==> src/rtl/reg_dump_pkg.sv <==
// Shared types and constants for the register-file dump engine.
// REG_DUMP_HDR_EN adds one index header byte in front of every register.
package reg_dump_pkg;

    typedef logic [1:0] state_t;

    localparam state_t ST_IDLE  = 2'd0;
    localparam state_t ST_FETCH = 2'd1;
    localparam state_t ST_SEND  = 2'd2;
    localparam state_t ST_DONE  = 2'd3;

    localparam int BYTES_PER_WORD = 4;
`ifdef REG_DUMP_HDR_EN
    localparam int HDR_BYTES = 1;
`else
    localparam int HDR_BYTES = 0;
`endif
    localparam int BYTES_PER_REG = BYTES_PER_WORD + HDR_BYTES;

    // Little-endian byte select from a 32-bit word.
    function automatic logic [7:0] word_byte(input logic [31:0] word, input logic [2:0] sel);
        logic [7:0] b;
        case (sel)
            3'd0:    b = word[7:0];
            3'd1:    b = word[15:8];
            3'd2:    b = word[23:16];
            3'd3:    b = word[31:24];
            default: b = 8'h00;
        endcase
        return b;
    endfunction

`ifdef REG_DUMP_HDR_EN
    function automatic logic [7:0] hdr_byte(input logic [4:0] idx);
        return {3'b000, idx};
    endfunction
`endif

endpackage

==> src/rtl/reg_dump_ser.sv <==
// Word-to-byte valid/ready serializer: snapshots one register and offers its bytes.
// With REG_DUMP_HDR_EN the register index is sent first as a header byte.
module reg_dump_ser
    import reg_dump_pkg::*;
(
    input  logic        clk,
    input  logic        rst,
    input  logic        load,
    input  logic [31:0] word,
`ifdef REG_DUMP_HDR_EN
    input  logic [4:0]  index,
`endif
    input  logic        tx_ready,
    output logic        tx_valid,
    output logic [7:0]  tx_data,
    output logic        last_accept
);

    localparam logic [2:0] LAST_IDX = 3'(BYTES_PER_REG - 1);

    logic [31:0] snapshot_r;
    logic [2:0]  byte_idx_r;
    logic        valid_r;
    logic        accept_s;
    logic [7:0]  tx_data_s;
`ifdef REG_DUMP_HDR_EN
    logic [4:0]  hdr_idx_r;
`endif

    assign accept_s    = valid_r & tx_ready;
    assign last_accept = accept_s && (byte_idx_r == LAST_IDX);

    // Snapshot capture and byte stepping; the snapshot is frozen until the next load.
    always_ff @(posedge clk or posedge rst) begin
        if (rst) begin
            snapshot_r <= 32'h0000_0000;
            byte_idx_r <= 3'd0;
            valid_r    <= 1'b0;
`ifdef REG_DUMP_HDR_EN
            hdr_idx_r  <= 5'd0;
`endif
        end else if (load) begin
            snapshot_r <= word;
            byte_idx_r <= 3'd0;
            valid_r    <= 1'b1;
`ifdef REG_DUMP_HDR_EN
            hdr_idx_r  <= index;
`endif
        end else if (accept_s) begin
            if (byte_idx_r == LAST_IDX) begin
                valid_r    <= 1'b0;
                byte_idx_r <= 3'd0;
            end else begin
                byte_idx_r <= byte_idx_r + 3'd1;
            end
        end else begin
            byte_idx_r <= byte_idx_r;
        end
    end

    // Byte mux driven purely from registers, so tx_data holds while stalled.
    always_comb begin
        tx_data_s = 8'h00;
`ifdef REG_DUMP_HDR_EN
        if (byte_idx_r == 3'd0) begin
            tx_data_s = hdr_byte(hdr_idx_r);
        end else begin
            tx_data_s = word_byte(snapshot_r, byte_idx_r - 3'd1);
        end
`else
        tx_data_s = word_byte(snapshot_r, byte_idx_r);
`endif
    end

    assign tx_valid = valid_r;
    assign tx_data  = tx_data_s;

endmodule

==> src/rtl/reg_dump.sv <==
// Register-file dump engine: walks FIRST_REG..LAST_REG and streams each register as bytes.
// Optional REG_DUMP_HDR_EN prefixes every register with its index byte.
module reg_dump
    import reg_dump_pkg::*;
#(
    parameter int FIRST_REG = 0,
    parameter int LAST_REG  = 31
) (
    input  logic        clk,
    input  logic        rst,
    input  logic        start,
    output logic [4:0]  rd_addr,
    input  logic [31:0] rd_data,
    output logic        tx_valid,
    output logic [7:0]  tx_data,
    input  logic        tx_ready,
    output logic        busy,
    output logic        done
);

    generate
        if (FIRST_REG < 0 || FIRST_REG > LAST_REG || LAST_REG > 31) begin : g_bad_range
            $error("reg_dump: need 0 <= FIRST_REG <= LAST_REG <= 31");
        end
    endgenerate

    localparam logic [4:0] FIRST_ADDR = 5'(FIRST_REG);
    localparam logic [4:0] LAST_ADDR  = 5'(LAST_REG);

    state_t      state_r;
    state_t      next_state_s;
    logic [4:0]  addr_r;
    logic        busy_r;
    logic        done_r;
    logic        load_s;
    logic        last_accept_s;

    assign load_s = (state_r == ST_FETCH);

    // Next-state logic; start outside IDLE has no effect.
    always_comb begin
        next_state_s = state_r;
        case (state_r)
            ST_IDLE: begin
                if (start) next_state_s = ST_FETCH;
                else       next_state_s = ST_IDLE;
            end
            ST_FETCH: next_state_s = ST_SEND;
            ST_SEND: begin
                if (last_accept_s) begin
                    if (addr_r < LAST_ADDR) next_state_s = ST_FETCH;
                    else                    next_state_s = ST_DONE;
                end else begin
                    next_state_s = ST_SEND;
                end
            end
            ST_DONE: next_state_s = ST_IDLE;
            default: next_state_s = ST_IDLE;
        endcase
    end

    // State, address counter and status outputs, all registered.
    always_ff @(posedge clk or posedge rst) begin
        if (rst) begin
            state_r <= ST_IDLE;
            addr_r  <= FIRST_ADDR;
            busy_r  <= 1'b0;
            done_r  <= 1'b0;
        end else begin
            state_r <= next_state_s;
            busy_r  <= (next_state_s == ST_FETCH) || (next_state_s == ST_SEND);
            done_r  <= (next_state_s == ST_DONE);
            // The counter stops at LAST_ADDR, so LAST_REG=31 never wraps.
            if (state_r == ST_IDLE && start) begin
                addr_r <= FIRST_ADDR;
            end else if (state_r == ST_SEND && last_accept_s && addr_r < LAST_ADDR) begin
                addr_r <= addr_r + 5'd1;
            end else begin
                addr_r <= addr_r;
            end
        end
    end

    reg_dump_ser u_ser (
        .clk         (clk),
        .rst         (rst),
        .load        (load_s),
        .word        (rd_data),
`ifdef REG_DUMP_HDR_EN
        .index       (addr_r),
`endif
        .tx_ready    (tx_ready),
        .tx_valid    (tx_valid),
        .tx_data     (tx_data),
        .last_accept (last_accept_s)
    );

    assign rd_addr = addr_r;
    assign busy    = busy_r;
    assign done    = done_r;

endmodule

==> config.mk <==
export PLATFORM = asap7
export DESIGN_NAME = reg_dump
export DESIGN_NICKNAME = d
export VERILOG_FILES = /design/src/rtl/reg_dump_pkg.sv /design/src/rtl/reg_dump_ser.sv /design/src/rtl/reg_dump.sv
export SDC_FILE = /design/constraint.sdc
export NUM_CORES = 1
export LEC_CHECK = 0
export BUFFER_PORTS_ARGS = -buffer_cell BUFx2_ASAP7_75t_R
export CORE_MARGIN = 1
export CORE_UTILIZATION = 55
export CORNER = WC
export CTS_BUF_LIST = BUFx4_ASAP7_75t_R
export DETAILED_ROUTE_END_ITERATION = 10
export PLACE_DENSITY = 0.8
export SETUP_SLACK_MARGIN = 30.0
export SYNTH_ARGS = -nofsm -noshare
export SYNTH_HDL_FRONTEND = slang
export SYNTH_SLANG_ARGS = --single-unit
==> constraint.sdc <==
# times in ps, capacitances in fF
create_clock -name clk -period 710 [get_ports clk]
set_clock_uncertainty 15 [all_clocks]
set_input_delay 0 -clock clk [delete_from_list [all_inputs] [get_ports clk]]
set_output_delay 0 -clock clk [all_outputs]
set_load 3 [all_outputs]
Word level (Yosys, flattened, before mapping). Cells that the tools add are included.

Add/sub/neg operators: 2. $lt $le $gt $ge: 1. Eq/ne operators: 9. Multiplexer cells: 13. Bitwise logic cells: 1. Reductions and logical operators: 11.

Operators with widths (number): 8-bit one-hot mux with 4 select lines (1); 5-bit 2-to-1 mux (2); 3-bit 2-to-1 mux (3); 2-bit == test (second input constant) (4); 2-bit one-hot mux with 4 select lines (1); 3-bit by 2-bit == test with 1-bit output (second input constant) (2); 2-bit nonzero test (3); 5-bit by 1-bit adder with 5-bit output (second input constant) (1); 5-bit less-than comparator (second input constant) (1); 2-bit by 1-bit == test with 1-bit output (second input constant) (2); 1-bit logical AND (4); 1-bit 2-to-1 mux (4); 2-bit 2-to-1 mux (2); 3-bit by 1-bit adder with 3-bit output (second input constant) (1); 3-bit by 1-bit == test with 1-bit output (second input constant) (1); 3-bit logical NOT (1); 2-bit logical NOT (1); 2-bit AND reduction (1); 1-bit bitwise AND (1); 1-bit logical OR (1).

Register bits: 45. Input port bits: 36. Word-level logic and storage cells: 44.

Depth between registers and ports, before layout. Gate-level depths: netlist of the first run.

Depth after elaboration: 6. Gate-level depth with buffers: 6.

Hierarchy. Synthesis of the first run repeated with hierarchy kept, for this count alone.

Cell total of the unflattened synthesis: 227. Area total of the unflattened synthesis: 34.292 µm².

Modules (own cells, without submodules): reg_dump_ser (instances 1, cells each 178, area an instance 27.381 µm², sequential area each 13.647 µm²); reg_dump (instances 1, cells each 49, area an instance 6.911 µm², sequential area each 3.412 µm²).

Worst setup path after synthesis of the first run. No wires, ideal clock.

Path type: register to register. From: reg addr_r[1] (netlist: rd_addr[1]). To: reg busy_r (netlist: busy). Arrival time: 334.1 ps. Data required time: 658.2 ps. Path slack: 324.1 ps. Cell stages (with the launch flop): 5. Clock period less this slack: 385.9 ps. Cells stage by stage: DFFASRHQNx1 > OR3x1 > OR5x1 > OA211x2 > XNOR2x1.

Longest elaborated chain between the ends: 6. Elaborated cells on any way between the ends: 7. Classes of those cells: 1 x order compare; 2 x eq/ne; 3 x mux; 1 x reduce/logical.

Ends and longest elaborated chain: start, declared (RTL line reg_dump.sv:32) `logic [4:0] addr_r;`; start signal, assigned (RTL line reg_dump.sv:77) `addr_r <= addr_r + 5'd1;`; start signal, assigned (RTL line reg_dump.sv:79) `addr_r <= addr_r;`; 5-bit less-than comparator (*) (RTL line reg_dump.sv:51) `if (addr_r < LAST_ADDR) next_state_s = ST_FETCH;`; 2-bit 2-to-1 mux (*) (RTL line reg_dump.sv:51); 2-bit 2-to-1 mux (*) (RTL line reg_dump.sv:50) `if (last_accept_s) begin`; 2-bit one-hot mux with 4 select lines (*) (RTL line reg_dump.sv:43) `case (state_r)`; 2-bit by 1-bit == test with 1-bit output / 2-bit == test (equally long branches) (RTL line reg_dump.sv:71) `busy_r <= (next_state_s == ST_FETCH) || (next_state_s == ST_SEND);`; 1-bit logical OR (*) (RTL line reg_dump.sv:71); end signal, assigned (RTL line reg_dump.sv:71); end, declared (RTL line reg_dump.sv:33) `logic busy_r;`.

Every way passes the cells marked *; elsewhere a longest branch is shown, timed or not. A chain may end at the register's enable or synchronous reset.

Final worst setup path of the first run.
From: reg u_ser.byte_idx_r[1]. To: out tx_data[3].

Longest elaborated chain between the ends: 2. Elaborated cells on any way between the ends: 5. Classes of those cells: 3 x eq/ne; 1 x mux; 1 x reduce/logical.

Ends and longest elaborated chain: start, declared (RTL line reg_dump_ser.sv:22) `logic [2:0] byte_idx_r;`; start signal, assigned (RTL line reg_dump_ser.sv:54) `byte_idx_r <= byte_idx_r + 3'd1;`; start signal, assigned (RTL line reg_dump_ser.sv:57) `byte_idx_r <= byte_idx_r;`; 3-bit by 2-bit == test with 1-bit output, or another cell as far along (RTL line reg_dump_pkg.sv:23) `case (sel)`; 8-bit one-hot mux with 4 select lines (*) (RTL line reg_dump_pkg.sv:23); end, declared (RTL line reg_dump.sv:15) `output logic [7:0] tx_data,`.

Marked as above.

==> flow_metrics.py, run 1 <==
metrics = {
    "logic_synthesis": {
        "yosysSeqAreaShare": 0.501,
        "yosys.area.top_type_share": 0.501,
        "yosys_warnings": 1,
        "synthFlopType": "DFFASRHQNx1",
        "yosys-top-cells-count": "NAND2x1, DFFASRHQNx1, OA21x2",
        "netlist_area_um2": 34.1,
        "ys_types": 27,
        "synthCells": 234,
        "ys_async_sr_fraction": 1.00,
        "yosysTopAreaCell": "DFFASRHQNx1",
        "synth.most_common_cell": "NAND2x1",
        "synth_area_per_cell_um2": 0.146,
        "synth-seq-cells": 45,
        "synth.top_cells.by_area": "DFFASRHQNx1, NAND2x1, OA21x2",
    },
    "grt": {
        "grt_max_degree": 41,
        "grt_pass1_vias": 2761,
        "grt_overflow": 0,
        "grt_pass1_wl_um": 1260,
        "grtUsageTotal": 0.0998,
    },
    "detailed_routing": {
        "first_pass_iters": 3,
        "wl_m4_um": 90,
        "ant_nets": 0,
        "via_per_inst": 6.02,
        "dr.max_layer_used": "M5",
        "wl_per_cell_um": 1.57,
        "m3_length_um": 383,
        "m2_length_um": 257,
        "wirelength_um": 762,
        "drt_iter0_drc": 132,
        "route.detailed.drc": 0,
        "via_count": 2926,
    },
    "cts": {
        "clock_latency_ps": 83,
        "clkSinkCount": 45,
        "htreeDepth": 2,
        "cts_tree": "built",
        "ctsResizeCount": 0,
        "cts_buffer_depth": 2,
        "path_clk_slew_ps": 39,
        "root_buffer": "BUFx4",
        "cts_made_buffers": 5,
    },
    "timing": {
        "fin_setup_tns_ps": 0,
        "drv_slew": 0,
        "fmax_mhz": 2040,
        "max-slew-margin-rel": 0.345,
        "hold_violations": 0,
        "setup-violations-final": 0,
        "period_minus_slack_ps": 491,
        "finalCritPeriodShare": 0.692,
        "rsz0062_at_grt": "no",
        "tightest_slew_ps": 210,
    },
    "critical_path": {
        "arrival_ps": 476,
        "startpoint_type": "flip-flop",
        "path_class": "reg2out",
        "ff2ff_setup_slack_ps": 252,
        "critPathCaptureType": "primary output",
        "crit_required_ps": 695,
        "cp_max_fo": 17,
    },
    "power": {
        "power.share.clock": 0.392,
        "power_mw": 0.0775,
        "p_int_mw": 0.0520,
        "p_comb_frac": 0.161,
        "peakVddDrop_mv": 0.819,
        "powerDensity_mw_per_mm2": 1590,
        "power_leakage_nw": 601,
        "p_switching_mw": 0.0249,
        "seqPwrFrac": 0.447,
        "swShare": 0.321,
    },
    "die": {
        "start_util": 0.575,
        "coreArea_um2": 59.2,
        "dieHeight_um": 9.87,
        "io-pin-count": 52,
        "rows": 28,
        "dieArea_um2": 97.4,
        "die_x_um": 9.87,
    },
    "place": {
        "port-buffer-count": 51,
        "gp_congestion": 0.575,
        "hpwlAfterDp_um": 476,
    },
    "run": {
        "cap_violations": 0,
    },
    "layout": {
        "layout.nets": 465,
        "layout-drive-gt1-share": 0.530,
        "nFillCells": 259,
        "syn2layout_area_growth_pct": 43.0,
        "antenna_cells": 0,
    },
    "status": {
        "run_status": "finished, final reports clean",
    },
    "hold_path": {
        "hp-class": "in2reg",
    },
}
## layout by cell type (no fill, tap or decap), types with 2 or more instances in the layout
| cell | count |
|---|---|
| AO21x1 | 11 |
| TIEHIx1 | 45 |
| INVx2 | 3 |
| INVx3 | 2 |
| DFFASRHQNx1 | 45 |
| AO33x2 | 5 |
| OA21x2 | 37 |
| AND5x1 | 3 |
| OR4x1 | 3 |
| OA211x2 | 8 |
| BUFx4 | 5 |
| AND3x1 | 3 |
| AND2x2 | 5 |
| BUFx2 | 157 |
| OR5x1 | 3 |
| OR3x1 | 4 |
| NAND2x1 | 54 |
| NOR2x1 | 6 |
| INVx1 | 22 |
## sequential cells by signal, indices dropped and copies added, names as in the netlist
signal,count
busy,1
done,1
state_r,2
rd_addr,5
u_ser.snapshot_r,32
u_ser.tx_valid,1
u_ser.byte_idx_r,3
## cell families (layout without fill, tap and decap cells)
kind of cell,Yosys count,in the layout,share of synthesized area
buffers and inverters,38,190,0.0659
AOI/OAI and AO/OA,64,64,0.199
other,1,45,0.00128
DFF,45,45,0.501
xor gates and xnor gates,2,2,0.00985
and+or+nand+nor,84,84,0.223
## power groups by stage
stage	clock network (mW)	registers [mW]	logic, mW
floorplan	0	0.0357	0.00373
global placement	0	0.0357	0.00705
detailed placement	0	0.0357	0.00705
CTS	0.0305	0.0346	0.0121
global route	0.0321	0.0346	0.0132
finish	0.0304	0.0346	0.0125
## through the flow
stage / utilization / cell area [um2] / worst slack [ps] / cells / hold WS (ps)
after global placement: 0.684 / 40.5 / 270 / 375 / 18.7
final: 0.823 / 48.7 / 219 / 486 / 8.50
after CTS: 0.821 / 48.6 / 219 / 485 / -14.6
after detailed placement: 0.684 / 40.5 / 266 / 375 / 18.5
after floorplan: - / 36.0 / 324 / 278 / -0.154
after global routing: 0.823 / 48.7 / 203 / 486 / 6.70
## final cells by class
type,count,area (um2),share of cell area
tie cells,45,1.97,0.0404
inverters,24,1.08,0.0222
clock buffers,5,0.510,0.0105
repair buffers,158,11.5,0.237
clock inverters,3,0.204,0.00419
multi-input cells,150,14.7,0.302
well taps,56,1.63,0.0335
flip-flops and latches,45,17.1,0.350
## critical path, cell delays in order, from the launching register on
cell and delay (ps):
DFFASRHQNx1 176, INVx1 54, AND2x2 56, AO33x2 66
BUFx2 39
## final timing paths
check,start,cells past startpoint,end
worst max-delay path,u_ser.byte_idx_r[1],4,tx_data[3]
worst min-delay path,rd_data[4],5,u_ser.snapshot_r[4]
worst max register to register,state_r[0],5,busy
worst min register to register,rd_addr[4],2,rd_addr[4]
max in group asynchronous,rst,6,u_ser.snapshot_r[0]
min in group asynchronous,rst,6,done
## timing repair
item / 4_1_cts / 5_1_grt
hold buffers: 102 / 1
endpoints found under the hold margin: 49 / 1
setup buffers: 0 / 0
## metal layers
layer  global-route usage  vias to the layer above
M4                 0.0298                       35
M2                  0.223                     1548
M5                 0.0319                        0
M3                  0.204                      215
M6                      0                        0
M7                      0                        -
M1                      -                     1128
Power figures use the tool's default switching activity.
==> run 2: changes to the inputs <==
--- a/config.mk
+++ b/config.mk
@@ -7,7 +7,7 @@
 export LEC_CHECK = 0
 export BUFFER_PORTS_ARGS = -buffer_cell BUFx2_ASAP7_75t_R
 export CORE_MARGIN = 1
-export CORE_UTILIZATION = 55
+export CORE_UTILIZATION = 52
 export CORNER = WC
 export CTS_BUF_LIST = BUFx4_ASAP7_75t_R
 export DETAILED_ROUTE_END_ITERATION = 10
==> constraint.sdc (replaced) <==
# times in ps, capacitances in fF
create_clock -name clk -period 430 [get_ports clk]
set_clock_uncertainty 15 [all_clocks]
set_input_delay 0 -clock clk [delete_from_list [all_inputs] [get_ports clk]]
set_output_delay 0 -clock clk [all_outputs]
set_load 3 [all_outputs]
==> run 2 against run 1 <==
Net effect:
- the run now ends with negative hold slack unresolved
- combinational power is 90% higher
- critical path depth is 1 higher
- sequential power is 64% higher
- clock power is 69% higher
- cell count is 2.5% higher
- worst setup slack worse by 190 ps
- largest cell class unchanged
==> flow_metrics.py, run 2 (synthesis results as in run 1) <==
metrics = {
    "grt": {
        "grt_pass1_wl_um": 1300,
        "grt_pass1_vias": 2936,
        "grtUsageTotal": 0.0996,
        "grt_overflow": 0,
        "grt_max_degree": 36,
    },
    "timing": {
        "holdWs_ps": -2.90,
        "drv_slew": 0,
        "fmax_mhz": 2470,
        "max-slew-margin-rel": 0.370,
        "period_minus_slack_ps": 405,
        "fin_setup_tns_ps": 0,
        "hold_violations": 11,
        "setup-violations-final": 0,
        "tightest_slew_ps": 202,
        "finalCritPeriodShare": 0.942,
        "rsz0062_at_grt": "yes",
    },
    "detailed_routing": {
        "wl_per_cell_um": 1.59,
        "ant_nets": 0,
        "via_count": 3023,
        "drt_iter0_drc": 52,
        "first_pass_iters": 4,
        "wirelength_um": 790,
        "route.detailed.drc": 0,
        "via_per_inst": 6.07,
    },
    "layout": {
        "antenna_cells": 0,
        "layout-drive-gt1-share": 0.545,
        "layout.nets": 475,
        "final_common_cell": "BUFx2",
        "syn2layout_area_growth_pct": 48.6,
        "largest_reg_flops": 32,
        "top_register": "u_ser.snapshot_r",
        "final_cell_mix": "BUFx2, NAND2x1, DFFASRHQNx1, TIEHIx1, OA21x2",
        "nFillCells": 293,
    },
    "critical_path": {
        "ff2ff_setup_slack_ps": 25,
        "crit_path_cell_trace": "BUFx3 -> OR3x1 -> OR4x1 -> OR4x2 -> AO22x2",
        "startpoint_type": "flip-flop",
        "reg2reg_depth": 5,
        "r2r_start": "u_ser.byte_idx_r[0]",
        "crit_required_ps": 494,
        "startpoint": "u_ser.byte_idx_r[0]",
        "crit_buf_inv": 1,
        "crit_cells": 5,
        "cp_slowest_cell": "DFFASRHQNx1",
        "critPathCaptureType": "flip-flop",
        "crit_end": "rd_addr[1]",
        "r2r-end": "rd_addr[1]",
        "critPathMaxStageDelay_ps": 120,
        "critPathTopFamily": "simple AND/OR/NAND/NOR gates",
        "cp_max_fo": 4,
        "arrival_ps": 469,
        "path_class": "reg2reg",
    },
    "cts": {
        "path_clk_slew_ps": 38,
        "cts_buffer_depth": 2,
        "clkSinkCount": 45,
        "cts_made_buffers": 5,
        "cts_tree": "built",
        "htreeDepth": 2,
        "root_buffer": "BUFx4",
        "clock_latency_ps": 82,
    },
    "status": {
        "run_status": "complete, but fails checks",
        "violations": "negative hold slack",
    },
    "power": {
        "peakVddDrop_mv": 1.32,
        "power_leakage_nw": 647,
        "powerDensity_mw_per_mm2": 2610,
        "seqPwrFrac": 0.430,
        "p_comb_frac": 0.180,
        "p_switching_mw": 0.0407,
        "power.share.clock": 0.389,
        "p_int_mw": 0.0907,
        "swShare": 0.308,
        "power_mw": 0.132,
    },
    "die": {
        "die_x_um": 10.1,
        "dieArea_um2": 102,
        "rows": 29,
        "io-pin-count": 52,
        "coreArea_um2": 63.0,
        "dieHeight_um": 10.1,
        "start_util": 0.541,
    },
    "place": {
        "gp_congestion": 0.558,
        "hpwlAfterDp_um": 486,
        "port-buffer-count": 51,
    },
    "hold_path": {
        "hp-class": "in2async",
    },
    "run": {
        "cap_violations": 0,
    },
}
run 2: area by class of cell:
cell class | count | area (um2) | share of cell area
flip-flops and latches | 45 | 17.1 | 0.337
tie cells | 45 | 1.97 | 0.0389
clock inverters | 2 | 0.131 | 0.00259
clock buffers | 6 | 0.612 | 0.0121
inverters | 24 | 1.09 | 0.0216
repair buffers | 168 | 13.2 | 0.261
multi-input cells | 150 | 14.8 | 0.293
well taps | 58 | 1.69 | 0.0334
run 2: worst min path at each step:
stage,start,end,slack (ps)
2_1_floorplan,rd_data[16],u_ser.snapshot_r[16],-0.2
3_3_place_gp,rd_data[3],u_ser.snapshot_r[3],25
3_5_place_dp,rd_data[19],u_ser.snapshot_r[19],25
4_1_cts,rst,u_ser.snapshot_r[1],0.7
5_1_grt,rst,u_ser.snapshot_r[2],5
6_report,rst,u_ser.snapshot_r[3],-3
run 2: metrics by stage:
stage | utilization | instances | setup slack [ps] | hold WS (ps) | cell area [um2]
CTS | 0.797 | 497 | 26.7 | 0.736 | 50.2
finish | 0.803 | 498 | 25.0 | -2.90 | 50.6
global placement | 0.653 | 384 | 54.3 | 25.3 | 41.1
floorplan | - | 278 | 44.1 | -0.154 | 36.0
global route | 0.803 | 498 | 17.2 | 4.91 | 50.6
detailed placement | 0.653 | 384 | 52.7 | 25.4 | 41.1
run 2: power by group through the flow:
stage	Combinational, mW	Sequential (mW)	Clock (mW)
CTS	0.0232	0.0568	0.0518
floorplan	0.00595	0.0588	0
finish	0.0238	0.0568	0.0514
detailed placement	0.0121	0.0587	0
global route	0.0251	0.0568	0.0538
global placement	0.0120	0.0586	0
run 2: tightest hold or removal path, stage by stage:
cell and delay (ps):
BUFx2 23, BUFx2 26, BUFx2 27, INVx2 75
run 2: metal layers:
metal	vias up	routed length, um	GRT usage
M6	0	0	0
M7	-	0	0
M2	1619	273	0.214
M4	39	72	0.0239
M5	0	36	0.0325
M1	1149	-	-
M3	216	407	0.214
run 2: timing repair:
item | in CTS | in global routing
setup buffers | 3 | 1
hold buffers | 101 | 0
gates cloned | 1 | 0
pin swaps | 5 | 14
resized for setup | 26 | 7
endpoints found under the setup margin | 8 | 19
hold endpoints to repair | 63 | 0
==> run 3: changes to the inputs <==
--- a/config.mk
+++ b/config.mk
@@ -6,7 +6,7 @@
 export NUM_CORES = 1
 export LEC_CHECK = 0
 export BUFFER_PORTS_ARGS = -buffer_cell BUFx2_ASAP7_75t_R
-export CORE_MARGIN = 1
+export CORE_MARGIN = 0.5
 export CORE_UTILIZATION = 52
 export CORNER = WC
 export CTS_BUF_LIST = BUFx4_ASAP7_75t_R
==> constraint.sdc (replaced) <==
# times in ps, capacitances in fF
create_clock -name clk -period 430 [get_ports clk]
set_clock_uncertainty 15 [all_clocks]
set_input_delay 21.5 -clock clk [delete_from_list [all_inputs] [get_ports clk]]
set_output_delay 21.5 -clock clk [all_outputs]
set_load 3 [all_outputs]
==> run 3 against run 2 <==
Net effect:
- the run now ends clean
- utilization fell by 3.8 points
- die area fell by 19%
- critical path type is now reg2out
- combinational power fell by 15%
- via count fell by 5.5%
- routed wire length fell by 8.4%
- global-route usage rose by 1.5 points
- worst setup slack got worse by 17 ps
- cell count fell by 6.6%
- critical path depth did not move
- sequential power barely moved
- clock power fell by 0.8%
- count of clock-buffer cells in the layout did not move
==> flow_metrics.py, run 3 (synthesis results as in run 1) <==
metrics = {
    "timing": {
        "fmax_mhz": 2370,
        "worst_slack_ps": 8.11,
        "rsz0062_at_grt": "yes",
        "period_minus_slack_ps": 422,
        "hold_violations": 0,
        "finalCritPeriodShare": 0.981,
        "drv_slew": 0,
        "tightest_slew_ps": 178,
        "max-slew-margin-rel": 0.444,
        "setup-violations-final": 0,
        "holdWs_ps": 5.65,
    },
    "layout": {
        "syn2layout_area_growth_pct": 41.6,
        "antenna_cells": 0,
        "final_common_cell": "BUFx2",
        "final_cell_mix": "BUFx2, NAND2x1, DFFASRHQNx1, TIEHIx1, OA21x2",
        "fin_area_um2": 48.2,
        "stdcell_count": 465,
        "largest_reg_flops": 32,
        "layout-drive-gt1-share": 0.516,
        "layout.nets": 442,
        "top_register": "u_ser.snapshot_r",
        "nFillCells": 315,
    },
    "die": {
        "coreArea_um2": 63.0,
        "die_x_um": 9.09,
        "start_util": 0.541,
        "rows": 29,
        "dieHeight_um": 9.09,
        "dieArea_um2": 82.7,
        "io-pin-count": 52,
    },
    "critical_path": {
        "crit_buf_inv": 3,
        "arrival_ps": 385,
        "crit_path_cell_trace": "INVx2 -> BUFx6f -> NAND2x1 -> AO33x2 -> BUFx6f",
        "cp_slowest_cell": "DFFASRHQNx1",
        "startpoint_type": "flip-flop",
        "critPathTopFamily": "flip-flops",
        "critPathCaptureType": "primary output",
        "path_class": "reg2out",
        "crit_required_ps": 394,
        "critPathMaxStageDelay_ps": 120,
        "crit_top_cell": "BUFx6f",
        "cp_max_fo": 7,
    },
    "run": {
        "cap_violations": 0,
    },
    "place": {
        "pre_cts_ws_ps": 51.1,
        "dp.cells": 385,
        "gp_congestion": 0.543,
        "place_area_um2": 41.2,
        "port-buffer-count": 51,
        "hpwlAfterDp_um": 493,
    },
    "hold_path": {
        "hp-class": "in2reg",
    },
    "cts": {
        "cts_made_buffers": 5,
        "htreeDepth": 2,
        "clock_latency_ps": 82,
        "cts_buffer_depth": 2,
        "path_clk_slew_ps": 39,
        "cts_tree": "built",
        "root_buffer": "BUFx4",
        "clkSinkCount": 45,
    },
    "detailed_routing": {
        "m2_length_um": 245,
        "route.detailed.drc": 0,
        "wl_m4_um": 73,
        "via_per_inst": 6.15,
        "m3_length_um": 383,
        "via_count": 2858,
        "ant_nets": 0,
        "drt_iter0_drc": 73,
        "first_pass_iters": 3,
        "wl_per_cell_um": 1.56,
        "wirelength_um": 724,
    },
    "power": {
        "power_leakage_nw": 608,
        "peakVddDrop_mv": 1.02,
        "powerDensity_mw_per_mm2": 2660,
    },
    "status": {
        "run_status": "finished, final reports clean",
    },
    "grt": {
        "grt_pass1_wl_um": 1170,
        "grtUsageTotal": 0.114,
        "grt_max_degree": 34,
        "grt_overflow": 0,
        "grt_pass1_vias": 2738,
    },
}
## run 3: cell count changes in the layout (fill, tap and decap cells not counted)
cell	delta
BUFx5	-1
NAND2x2	+2
BUFx3	+1
NAND2x1	-2
AND3x2	+1
AND2x4	-1
BUFx4	-1
BUFx2	-32
AND2x2	+1
AND3x1	-1
## run 3: power by group
| part | switching (mW) | leakage (nW) | total, mW | internal, mW |
|---|---|---|---|---|
| Sequential | 0.000336 | 87.8 | 0.0568 | 0.0564 |
| Combinational | 0.00901 | 509 | 0.0203 | 0.0108 |
| Clock | 0.0301 | 11.7 | 0.0510 | 0.0210 |
## run 3: layout make-up
type	count	area [um2]	share of cell area
clock inverters	2	0.131	0.00272
inverters	24	1.09	0.0227
clock buffers	6	0.612	0.0127
well taps	58	1.69	0.0351
repair buffers	135	10.7	0.223
multi-input cells	150	14.9	0.309
flip-flops and latches	45	17.1	0.354
tie cells	45	1.97	0.0408
## run 3: path summary, 6_finish.rpt
path | from | to | slack [ps] | cells after the start
max in group asynchronous | rst | u_ser.snapshot_r[0] | 244 | 5
max | u_ser.byte_idx_r[0] | tx_data[1] | 8 | 5
min in group asynchronous | rst | u_ser.snapshot_r[13] | 11 | 4
min | rd_data[20] | u_ser.snapshot_r[20] | 6 | 4
min reg2reg | u_ser.snapshot_r[12] | u_ser.snapshot_r[12] | 92 | 2
max reg2reg | u_ser.byte_idx_r[0] | rd_addr[2] | 26 | 5
## run 3: per-stage QoR
step	power (mW)	setup TNS, ps	utilization
5_1_grt	0.132	-17.2	0.765
6_report	0.128	0	0.765
3_3_place_gp	0.0706	0	0.654
4_1_cts	0.128	0	0.763
3_5_place_dp	0.0707	0	0.654
2_1_floorplan	0.0648	0	-
## run 3: routing by layer
layer / part of all wire / track usage / vias up
M1: - / - / 1082
M2: 0.34 / 0.254 / 1550
M3: 0.53 / 0.249 / 192
M4: 0.10 / 0.0270 / 34
M5: 0.029 / 0.0243 / 0
M6: 0 / 0 / 0
M7: 0 / 0 / -
## run 3: repair_timing
| action | CTS | global route |
|---|---|---|
| endpoints found under the setup margin | 8 | 14 |
| gates cloned | 1 | 0 |
| setup buffers | 3 | 1 |
| pin swaps | 15 | 4 |
| endpoints found under the hold margin | 58 | 0 |
| resized for setup | 30 | 4 |
| hold buffers | 67 | 0 |
## run 3: worst reg2reg max path, delay by kind of cell (launching register included)
family                 cells  stage delay [ps]
buffers and inverters      1               48
AND/OR/NAND/NOR            3              181
flip-flops                 1              120
AO/OA/AOI/OAI              1               39
